<file path="config.mk">
export PLATFORM = asap7
export DESIGN_NAME = sort_pair_reader
export DESIGN_NICKNAME = d
export VERILOG_FILES = /design/src/rtl/sort_pkg.sv /design/src/rtl/sort_pair_addr_gen.sv /design/src/rtl/sort_pair_reader.sv
export SDC_FILE = /design/constraint.sdc
export NUM_CORES = 1
export LEC_CHECK = 0
export ABC_AREA = 1
export BUFFER_PORTS_ARGS = -buffer_cell BUFx2_ASAP7_75t_R
export CAP_MARGIN = 40
export CORE_MARGIN = 1.5
export CORE_UTILIZATION = 45
export CORNER = BC
export DETAILED_ROUTE_END_ITERATION = 6
export PLACE_DENSITY_LB_ADDON = 0.12
export SYNTH_ARGS = -nofsm -noshare
export SYNTH_HDL_FRONTEND = slang
export SYNTH_SLANG_ARGS = --single-unit
</file>
<file path="constraint.sdc">
# times in ps, capacitances in fF
create_clock -name clk -period 310 [get_ports clk]
set_input_delay 31 -clock clk [delete_from_list [all_inputs] [get_ports clk]]
set_output_delay 31 -clock clk [all_outputs]
set_load 0.5 [all_outputs]
</file>
<file path="src/rtl/sort_pkg.sv">
// sort_pkg: shared defaults and FSM state encoding for the sort register file pipeline
package sort_pkg;

    localparam int DEF_DW    = 32;
    localparam int DEF_AW    = 3;
    localparam int DEF_DEPTH = 8;

    typedef logic [2:0] state_t;

    localparam state_t IDLE    = 3'd0;
    localparam state_t FETCH   = 3'd1;
    localparam state_t PRESENT = 3'd2;
    localparam state_t SETTLE  = 3'd3;
    localparam state_t DONE    = 3'd4;

endpackage

</file>
<file path="src/rtl/sort_pair_addr_gen.sv">
// sort_pair_addr_gen: pair index and pass counters with last-pair / last-pass flags
module sort_pair_addr_gen #(
    parameter int AW    = 3,
    parameter int DEPTH = 8
) (
    input  logic          clk,
    input  logic          rst_n,
    input  logic          clear,
    input  logic          next_idx,
    input  logic          next_pass,
    output logic [AW-1:0] idx,
    output logic          last_pair,
    output logic          last_pass
);

    logic [AW-1:0] pass;

    // idx walks 0..DEPTH-2 within a pass; a new pass rewinds idx and bumps the pass count
    always_ff @(posedge clk or negedge rst_n) begin
        if (!rst_n) begin
            idx  <= '0;
            pass <= '0;
        end else if (clear) begin
            idx  <= '0;
            pass <= '0;
        end else if (next_pass) begin
            idx  <= '0;
            pass <= pass + {{(AW-1){1'b0}}, 1'b1};
        end else if (next_idx) begin
            idx <= idx + {{(AW-1){1'b0}}, 1'b1};
        end
    end

    assign last_pair = idx == AW'(DEPTH - 2);
    assign last_pass = pass == AW'(DEPTH - 2);

endmodule

</file>
<file path="src/rtl/sort_pair_reader.sv">
// sort_pair_reader: bubble-sort read sequencer; optional swap counter under SORT_STATS_EN
module sort_pair_reader
    import sort_pkg::*;
#(
    parameter int DW    = DEF_DW,
    parameter int AW    = DEF_AW,
    parameter int DEPTH = DEF_DEPTH
) (
    input  logic          clk,
    input  logic          rst_n,
    input  logic          start,
    output logic [AW-1:0] rd_addr1,
    output logic [AW-1:0] rd_addr2,
    input  logic [DW-1:0] rd_data1,
    input  logic [DW-1:0] rd_data2,
    output logic [DW-1:0] A,
    output logic [DW-1:0] B,
    output logic          pair_valid,
    input  logic          pair_ready,
    input  logic          swap,
    output logic          busy,
    output logic          done
`ifdef SORT_STATS_EN
    ,
    output logic [7:0]    swap_cnt
`endif
);

    state_t        state, nxt;
    logic          swapped, accept, hs, next_idx, next_pass, last_pair, last_pass;
    logic [AW-1:0] idx;
    logic [AW:0]   idx_p1;

    assign accept     = state == IDLE && start;
    assign hs         = state == PRESENT && pair_ready;
    assign next_idx   = state == SETTLE && !last_pair;
    assign next_pass  = state == SETTLE && last_pair && swapped && !last_pass;
    assign idx_p1     = {1'b0, idx} + {{AW{1'b0}}, 1'b1};
    assign rd_addr1   = idx;
    assign rd_addr2   = idx_p1[AW-1:0];
    assign pair_valid = state == PRESENT;
    assign busy       = state != IDLE;
    assign done       = state == DONE;

    sort_pair_addr_gen #(.AW(AW), .DEPTH(DEPTH)) u_addr (
        .clk       (clk),
        .rst_n     (rst_n),
        .clear     (accept),
        .next_idx  (next_idx),
        .next_pass (next_pass),
        .idx       (idx),
        .last_pair (last_pair),
        .last_pass (last_pass)
    );

    // next state: SETTLE returns to FETCH unless the final pair of the final pass was handled
    always_comb begin
        nxt = state == IDLE    ? (start ? FETCH : IDLE) :
              state == FETCH   ? PRESENT :
              state == PRESENT ? (pair_ready ? SETTLE : PRESENT) :
              state == SETTLE  ? ((next_idx || next_pass) ? FETCH : DONE) :
                                 IDLE;
    end

    // state register, pass swap flag and the A/B pair captured from the read ports
    always_ff @(posedge clk or negedge rst_n) begin
        if (!rst_n) begin
            state   <= IDLE;
            swapped <= 1'b0;
            A       <= '0;
            B       <= '0;
        end else begin
            state   <= nxt;
            swapped <= (accept || next_pass) ? 1'b0 : (hs ? (swapped | swap) : swapped);
            if (state == FETCH) begin
                A <= rd_data1;
                B <= rd_data2;
            end
        end
    end

`ifdef SORT_STATS_EN
    // saturating count of swapped pairs, kept after DONE until the next start
    always_ff @(posedge clk or negedge rst_n) begin
        if (!rst_n)
            swap_cnt <= 8'h00;
        else if (accept)
            swap_cnt <= 8'h00;
        else if (hs && swap && swap_cnt != 8'hFF)
            swap_cnt <= swap_cnt + 8'h01;
    end
`endif

endmodule

</file>
==> results of run 1 <==
[per-layer routing]
metal	part of all wire (%)	track usage [%]	wire length [um]
M4	11	3.40	123
M3	46	13.7	520
M6	0	0	0
M7	0	0	0
M2	37	16.1	422
M5	6.0	3.54	68
[power by group through the flow]
stage / registers (W) / logic, W / clock network [W]
floorplan: 0.000728 / 0.000740 / 0
global placement: 0.000750 / 0.000894 / 0
detailed placement: 0.000751 / 0.000907 / 0
CTS: 0.000743 / 0.000927 / 0.000262
global route: 0.000754 / 0.000973 / 0.000271
finish: 0.000743 / 0.000917 / 0.000256
[sequential cells by signal, summed over array words and instances, names as in the netlist]
register and flops:
B 32, A 32, u_addr.idx 3, u_addr.pass 3
state 3, swapped 1
[cell usage in the layout, fill, tap and decap left out, types with 4 or more instances in the layout]
cell,instances
BUFx2,208
NOR2x1,77
DFFASRHQNx1,74
TIEHIx1,74
INVx1,68
AO21x2,50
AO21x1,15
NAND2x1,11
BUFx4,9
INVx2,6
AND3x1,4
AOI21x1,4
[per-stage QoR]
| stage | hold WS [ps] | utilization (%) | worst slack, ps | area [um2] |
|---|---|---|---|---|
| 2_1_floorplan | 14.1 | - | 149 | 55.1 |
| 3_3_place_gp | 41.6 | 58.2 | 104 | 65.6 |
| 3_5_place_dp | 42.2 | 58.2 | 97.0 | 65.6 |
| 4_1_cts | 1.22 | 64.1 | 94.3 | 72.1 |
| 5_1_grt | 0.404 | 64.1 | 81.9 | 72.2 |
| 6_report | -0.446 | 64.1 | 85.6 | 72.2 |
[how the worst max path moves through the flow]
stage / endpoint / from / depth (start not counted)
finish: B[14] / state[2] / 5
global route: A[19] / state[2] / 5
detailed placement: A[27] / state[2] / 5
CTS: A[27] / state[2] / 5
global placement: A[28] / state[2] / 5
floorplan: A[10] / state[2] / 6
[kinds of logic (layout without fill, tap and decap cells)]
logic type,count (synthesis),after routing
buf+inv,91,303
compound gates,73,73
flops,74,74
xor+xnor,3,3
other cells,1,74
simple gates,104,104
[critical path: stages (launching register included)]
cell and delay [ps]:
DFFASRHQNx1 61, NAND2x2 21, NOR2x2 34, BUFx6f 36
NOR2x1 14, AO21x2 15
[cell type report]
type / instances / area [um2]
inverters: 76 / 3.53
fillers: 615 / 40.4
tie cells: 74 / 3.24
clock buffers: 13 / 1.57
repair buffers: 211 / 15.6
clock inverters: 3 / 0.248
multi-input cells: 180 / 17.7
flip-flops and latches: 74 / 28.1
well taps: 78 / 2.27
==> results.md, run 1 <==
- Status: finished with violations
- Violations in the final reports: hold timing
- Top FF cell, synth: DFFASRHQNx1
- Largest net degree at the start of global routing: 75
- Vias per std cell: 5.35
- Clock Power Share: 13.4%
- Worst EP arrival: 258 ps
- FP Rows: 39
- Max cap viols: 0
- Clock slew at the register clock pins of the worst setup and hold paths: 18 ps
- Sequential-to-total area share from yosys stat: 54.1%
- Critical path data required time: 344 ps
- CTS Buffer Depth: 2
- Drt first pass iters: 3
- Sequential power share: 38.8%
- Die Y: 13.7 um
- FF-to-FF Start: state[2]
- Nets@finish: 695
- Final WL: 1140 um
- Reg2reg end: B[14]
- Most numerous cell in the Yosys netlist: NOR2x1
- CP max FO: 42
- Power density over the cells: 26500 nW/um2
- Cells after Synth: 346
- FFs w/ async S/R, synth: 100%
- Root buf cell: BUFx4
- TritonCTS Sinks: 74
- Die Span X: 13.7 um
- Layout area overhead: 39.2%
- Initial Utilization: 46.1%
- Worst-Margin Slew: 189 ps
- Number of post-CTS setup repair buffers: 0
- NetSw: 0.000688 W
- Ant diodes: 0
- Post-CTS Resized: 0
- TritonCTS clock tree: built
- Max-slew violation count: 0
- Int Pwr: 0.00123 W
- Unrepaired setup endpoints after global routing: no
- Yosys warns: 1
- H-tree Lvls: 3
- Worst R2R Setup Slack: 86 ps
- Leak Pwr: 31.8 nW
- CP Class: reg2reg
- Post-synth top area share: 54.1%
- Layout cell share with drive strength beyond 1: 46.9%
- Period utilization: 72.4%
- # DRC: 0
- Xor and xnor area share after synthesis: 0.928%
- Top cells by count, synth: NOR2x1 (77), DFFASRHQNx1 (74), INVx1 (68)
- Largest area contributor in the netlist: DFFASRHQNx1
- CTS Buf Count: 9
- Grt total ovfl: 0
- Max VDD drop: 11.6 mV
- Drt wl/cell: 1.60 um
- Vias: 3791
- Final setup skew: 2.63 ps
- Critical Path End Type: register
- Setup TNS: 0 ps
- Post-synthesis cell type count: 27
- Setup Viol. Count Final: 0
- Worst Reg-to-Reg Cells: 5
- Fmax: 4460 MHz
- Worst hold path type: in2async
- Cell Area, Synth: 51.9 um2
- Area contributors post-synth: DFFASRHQNx1 (54%), NOR2x1 (13%), AO21x2 (9.8%), INVx1 (5.7%), BUFx12f (3.0%)
- Hold_buf cts: 65
- Final hold slack: -0.446 ps
- Logic pwr share: 47.8%
- Compound-Gate Fraction of Synth Area: 14.1%
- Period minus WS final: 224 ps
- Adder-cell area share of the yosys netlist: 0%
- Post-DRT Antenna Nets: 0
- Slew HR: 40.8%
- Post-detail-place hpwl: 835 um
- Core area: 113 um2
- Number of global-route vias before repair: 3713
- Mean area per synthesized cell: 0.150 um2
- Die ar.: 189 um2
- Switch share: 35.9%
- Main combinational cell family by area after synthesis: simple AND/OR/NAND/NOR gates
- Pwr Total: 0.00192 W
- Count of final hold-check violations: 1
- Worst skew pair latency: 47 ps
- Startpoint types: register
- Yosys reg bits: 74
- GRT Total Usage: 7.42%
- Fin cells: 709
- # IOs: 142
- Starting DRT DRC Count: 107
- Simple-Gate Fraction of Synth Area: 19.0%
- First-pass GRT wire length: 1840 um
- Placed insts: 627
- Final Wtd Congestion: 0.528
- IO Port Bufs: 141
Note: power is estimated with default switching activity, not from simulation.
==> run 2, diff against run 1 <==
ABC_AREA = 0   (was 1)
clock period = 190 ps   (was 310 ps; I/O delays follow)
==> results.md, run 2 <==
- H-tree Lvls: 3
- Post-DRT Antenna Nets: 0
- Layout cell share with drive strength beyond 1: 58.0%
- Root buf cell: BUFx2
- Drt wl/cell: 1.72 um
- First-pass GRT wire length: 1870 um
- Clock slew at the register clock pins of the worst setup and hold paths: 27 ps
- Worst EP arrival: 162 ps
- Slew HR: 74.0%
- Logic pwr share: 50.4%
- Drt first pass iters: 4
- Fillers: 589
- Largest registers: A x32, B x32
- Worst-Margin Slew: 83.2 ps
- Sequential-to-total area share from yosys stat: 55.4%
- Clock Power Share: 14.3%
- Fmax: 5530 MHz
- Status: finished clean
- TritonCTS clock tree: built
- NetSw: 0.000955 W
- FP Rows: 38
- Number of global-route vias before repair: 3819
- Count of final hold-check violations: 0
- Largest net degree at the start of global routing: 35
- Nets@finish: 693
- Main combinational cell family by area after synthesis: simple AND/OR/NAND/NOR gates
- Starting DRT DRC Count: 117
- Ant diodes: 0
- # IOs: 142
- Post-detail-place hpwl: 880 um
- Die ar.: 185 um2
- Compound-Gate Fraction of Synth Area: 14.1%
- CP Class: reg2out
- Leak Pwr: 35.2 nW
- Core area: 109 um2
- Commonest non-fill, non-tap cell in the layout: BUFx2
- Yosys warns: 1
- Top FF cell, synth: DFFASRHQNx1
- Most frequent cells in the layout: BUFx2 (220), DFFASRHQNx1 (74), TIEHIx1 (74)
- Worst skew pair latency: 47 ps
- Adder-cell area share of the yosys netlist: 0%
- TritonCTS Sinks: 74
- # DRC: 0
- Die Y: 13.6 um
- Cell Area, Synth: 50.6 um2
- Power density over the cells: 41800 nW/um2
- FF-to-FF Start: state[2]
- Vias: 3976
- Setup TNS: 0 ps
- FFs w/ async S/R, synth: 100%
- Int Pwr: 0.00205 W
- Die Span X: 13.6 um
- CTS Buf Count: 9
- Post-synth top area share: 55.4%
- Switch share: 31.8%
- Worst hold path type: in2reg
- Max VDD drop: 14.4 mV
- Period utilization: 95.2%
- Startpoint types: register
- Period minus WS final: 181 ps
- Worst Reg-to-Reg Cells: 5
- Largest area contributor in the netlist: DFFASRHQNx1
- Hold Crit Depth: 4
- CTS Buffer Depth: 2
- Max cap viols: 0
- Worst Setup SP: state[1]
- Sequential power share: 35.4%
- Final setup skew: 3.81 ps
- Layout area overhead: 42.2%
- Simple-Gate Fraction of Synth Area: 18.4%
- Post-synthesis cell type count: 24
- Initial Utilization: 46.6%
- Cells after Synth: 336
- Yosys reg bits: 74
- Pwr Total: 0.00301 W
- Max-slew violation count: 0
- Vias per std cell: 5.64
- Worst R2R Setup Slack: 14 ps
- Final Wtd Congestion: 0.528
- Top cells by count, synth: DFFASRHQNx1 (74), INVx1 (71), AND2x2 (53), AO21x2 (53), AO21x1 (14)
- Reg2reg end: B[22]
- HP Start: start
- Post-CTS Resized: 0
- IO Port Bufs: 141
- Most numerous cell in the Yosys netlist: DFFASRHQNx1
- Final WL: 1210 um
- CP max FO: 6
- Unrepaired setup endpoints after global routing: no
- Critical Path End Type: primary output
- Worst Hold End: u_addr.idx[1]
- GRT Total Usage: 8.04%
- Area contributors post-synth: DFFASRHQNx1 (55%), AO21x2 (11%), AND2x2 (9.2%), INVx1 (6.1%), BUFx12f (3.1%)
- Mean area per synthesized cell: 0.151 um2
- Xor and xnor area share after synthesis: 0.951%
- Setup Viol. Count Final: 0
- Critical path data required time: 171 ps
- Grt total ovfl: 0
==> run 2: cell types whose count changed in the layout (fill, tap and decap cells not counted), moves of 5 or more <==
cell	delta
NAND2x1	-9
AND2x2	+52
OR3x1	+8
AND2x4	+10
NOR2x1	-73
BUFx2	+12
AND3x1	+5
BUFx4	-9
==> run 2: how the worst max path moves through the flow <==
stage	endpoint	slack [ps]	cells after the start
global route	busy	0.3	3
finish	pair_valid	9	3
CTS	rd_addr2[2]	0.6	3
global placement	A[25]	26	4
detailed placement	A[19]	23	4
floorplan	A[2]	27	6
==> run 2: timing repair <==
action	4_1_cts	5_1_grt
endpoints found under the setup margin	0	1
hold buffers	69	1
setup buffers	0	1
hold endpoints to repair	93	1
==> run 2: cell type report <==
| type | count | area (um2) | area share [%] |
|---|---|---|---|
| flip-flops and latches | 74 | 28.1 | 39.0 |
| multi-input cells | 173 | 16.9 | 23.5 |
| repair buffers | 218 | 16.3 | 22.7 |
| inverters | 74 | 3.30 | 4.58 |
| tie cells | 74 | 3.24 | 4.50 |
| well taps | 76 | 2.22 | 3.08 |
| clock buffers | 14 | 1.71 | 2.37 |
| clock inverters | 2 | 0.160 | 0.223 |
==> run 2: worst max-delay path, stage by stage, from the launching register on <==
cell and delay, ps:
DFFASRHQNx1 57, INVx1 20, AND3x1 23, BUFx2 15
==> run 2: per-stage QoR <==
step | setup WS [ps] | instance area, um2 | cells | utilization, % | hold WS [ps]
floorplan | 27.5 | 53.8 | 409 | - | 2.10
global placement | 26.4 | 64.8 | 618 | 59.7 | 36.4
detailed placement | 22.8 | 64.8 | 618 | 59.7 | 36.0
CTS | 0.647 | 71.7 | 703 | 66.1 | 2.54
global route | 0.297 | 72.0 | 705 | 66.3 | 0.362
finish | 9.21 | 72.0 | 705 | 66.3 | 4.63
==> run 2: cell families after synthesis <==
kind of cell | Yosys count
AOI/OAI and AO/OA | 72
xor gates and xnor gates | 3
DFF | 74
other | 1
buffers and inverters | 88
and+or+nand+nor | 98
==> run 2: per-layer routing <==
metal  vias to the layer above  wire length, um  GRT usage (%)
M6                           0                0              0
M5                           0               86           4.18
M7                           -                0              0
M2                        2082              438           17.5
M4                          84              127           2.98
M3                         280              559           15.1
M1                        1530                -              -
==> run 2: power by group through the flow <==
stage | Sequential (W) | Clock (W) | Combinational [W]
detailed placement | 0.00109 | 0 | 0.00147
CTS | 0.00107 | 0.000436 | 0.00151
finish | 0.00106 | 0.000428 | 0.00151
global route | 0.00108 | 0.000453 | 0.00160
floorplan | 0.00108 | 0 | 0.00114
global placement | 0.00109 | 0 | 0.00146
==> run 3, diff against run 2 <==
clock period = 230 ps   (was 190 ps; I/O delays follow)
==> results.md, run 3 (synthesis gave the netlist of run 2 again) <==
- Pwr Total: 0.00244 W
- Setup TNS: 0 ps
- Worst-Margin Slew: 107 ps
- Startpoint types: register
- Nets@finish: 690
- Worst skew pair latency: 46 ps
- Period utilization: 84.3%
- Slew HR: 66.4%
- Int Pwr: 0.00166 W
- TritonCTS clock tree: built
- Count of final hold-check violations: 0
- First-pass GRT wire length: 1860 um
- Commonest non-fill, non-tap cell in the layout: BUFx2
- Drt first pass iters: 3
- Fin cells: 702
- Setup ws final: 36.0 ps
- Starting DRT DRC Count: 69
- Status: finished clean
- CTS Buf Count: 9
- Final Wtd Congestion: 0.522
- Post-detail-place hpwl: 862 um
- H-tree Lvls: 3
- Placed insts: 618
- Leak Pwr: 34.6 nW
- Worst hold path type: in2reg
- Ant diodes: 0
- Max-slew violation count: 0
- CP max FO: 29
- Power density over the cells: 34200 nW/um2
- Layout area overhead: 41.0%
- Logic pwr share: 50.4%
- Clock Power Share: 13.3%
- Place WS: 43.3 ps
- Grt total ovfl: 0
- Crit path max-delay family: flip-flops
- Critical Path End Type: register
- Most frequent cells in the layout: BUFx2 (218), DFFASRHQNx1 (74), TIEHIx1 (74)
- Max VDD drop: 12.2 mV
- WP buf/inv: 2
- Drt wl/cell: 1.69 um
- Critical-path cell list: INVx2 > AND3x2 > BUFx6f > AND2x2 > AO21x2
- CP Class: reg2reg
- Final hold slack: 7.60 ps
- Largest registers: A x32, B x32
- Final WL: 1180 um
- Number of post-CTS setup repair buffers: 0
- Max cap viols: 0
- CP peak stage delay: 63 ps
- Die Span X: 13.6 um
- Critical path data required time: 264 ps
- Worst EP arrival: 228 ps
- Vias: 3985
- GRT Total Usage: 7.82%
- Fillers: 612
- M4 Routed Length: 130 um
- Layout cell share with drive strength beyond 1: 57.8%
- Core area: 109 um2
- Clock slew at the register clock pins of the worst setup and hold paths: 26 ps
- CTS Buffer Depth: 2
- Wire length on M3: 553 um
- Initial Utilization: 46.6%
- Fmax: 5160 MHz
- Die ar.: 185 um2
- # IOs: 142
- Final setup skew: 3.32 ps
- Setup Viol. Count Final: 0
- FP Rows: 38
- Unrepaired setup endpoints after global routing: no
- Post-DRT Antenna Nets: 0
- # DRC: 0
- Die Y: 13.6 um
- Vias per std cell: 5.68
- Number of global-route vias before repair: 3867
- NetSw: 0.000784 W
- Sequential power share: 36.3%
- TritonCTS Sinks: 74
- IO Port Bufs: 141
- Crit-path slowest cell: DFFASRHQNx1
- Largest net degree at the start of global routing: 33
- Period minus WS final: 194 ps
- M2 wire length: 421 um
- Root buf cell: BUFx2
- Switch share: 32.1%
==> run 3: final cells by class <==
class	instances	area [um2]	area share (%)
multi-input combinational	173	16.9	23.7
inverter	74	3.30	4.62
tie	74	3.24	4.54
clock buffer	13	1.47	2.06
tap	76	2.22	3.11
sequential	74	28.1	39.3
clock inverter	3	0.219	0.306
timing repair buffer	215	15.9	22.3
==> run 3: metal layers <==
layer / part of all wire, % / GRT usage, % / vias to the layer above
M4: 11 / 3.46 / 84
M3: 47 / 15.2 / 288
M1: - / - / 1524
M2: 36 / 16.5 / 2089
M7: 0 / 0 / -
M6: 0 / 0 / 0
M5: 6.5 / 3.38 / 0
==> run 3: worst register-to-register path: cells and delay by family (launching register included) <==
| kind | cells | stage delay (ps) |
|---|---|---|
| buffers and inverters | 2 | 41 |
| flip-flops | 1 | 63 |
| AND/OR/NAND/NOR | 2 | 67 |
| AO/OA/AOI/OAI | 1 | 11 |
==> run 3: metrics by stage <==
| stage | area (um2) | util [%] |
|---|---|---|
| after CTS | 71.3 | 65.7 |
| after global placement | 64.7 | 59.6 |
| after global routing | 71.4 | 65.7 |
| after detailed placement | 64.7 | 59.6 |
| after floorplan | 53.8 | - |
| final | 71.4 | 65.7 |
==> run 3: timing repair <==
| item | CTS | global route |
|---|---|---|
| gates resized for setup | 0 | 0 |
| endpoints found under the hold margin | 95 | 1 |
| hold buffers | 67 | 1 |
==> run 3: power groups by stage <==
stage	Clock, W	Combinational (W)	Sequential, W
finish	0.000326	0.00123	0.000885
global route	0.000346	0.00130	0.000897
CTS	0.000332	0.00124	0.000886
detailed placement	0	0.00121	0.000902
global placement	0	0.00120	0.000899
floorplan	0	0.000942	0.000891
==> run 3: path summary, 6_finish.rpt <==
kind	startpoint	to	slack (ps)	cells past startpoint
worst max-delay path	state[0]	A[23]	36	5
worst max register to register	state[0]	A[23]	36	5
max in group asynchronous	rst_n	B[15]	154	4
worst min register to register	B[16]	B[16]	49	2
worst min-delay path	pair_ready	state[0]	8	3
min in group asynchronous	rst_n	A[4]	10	3
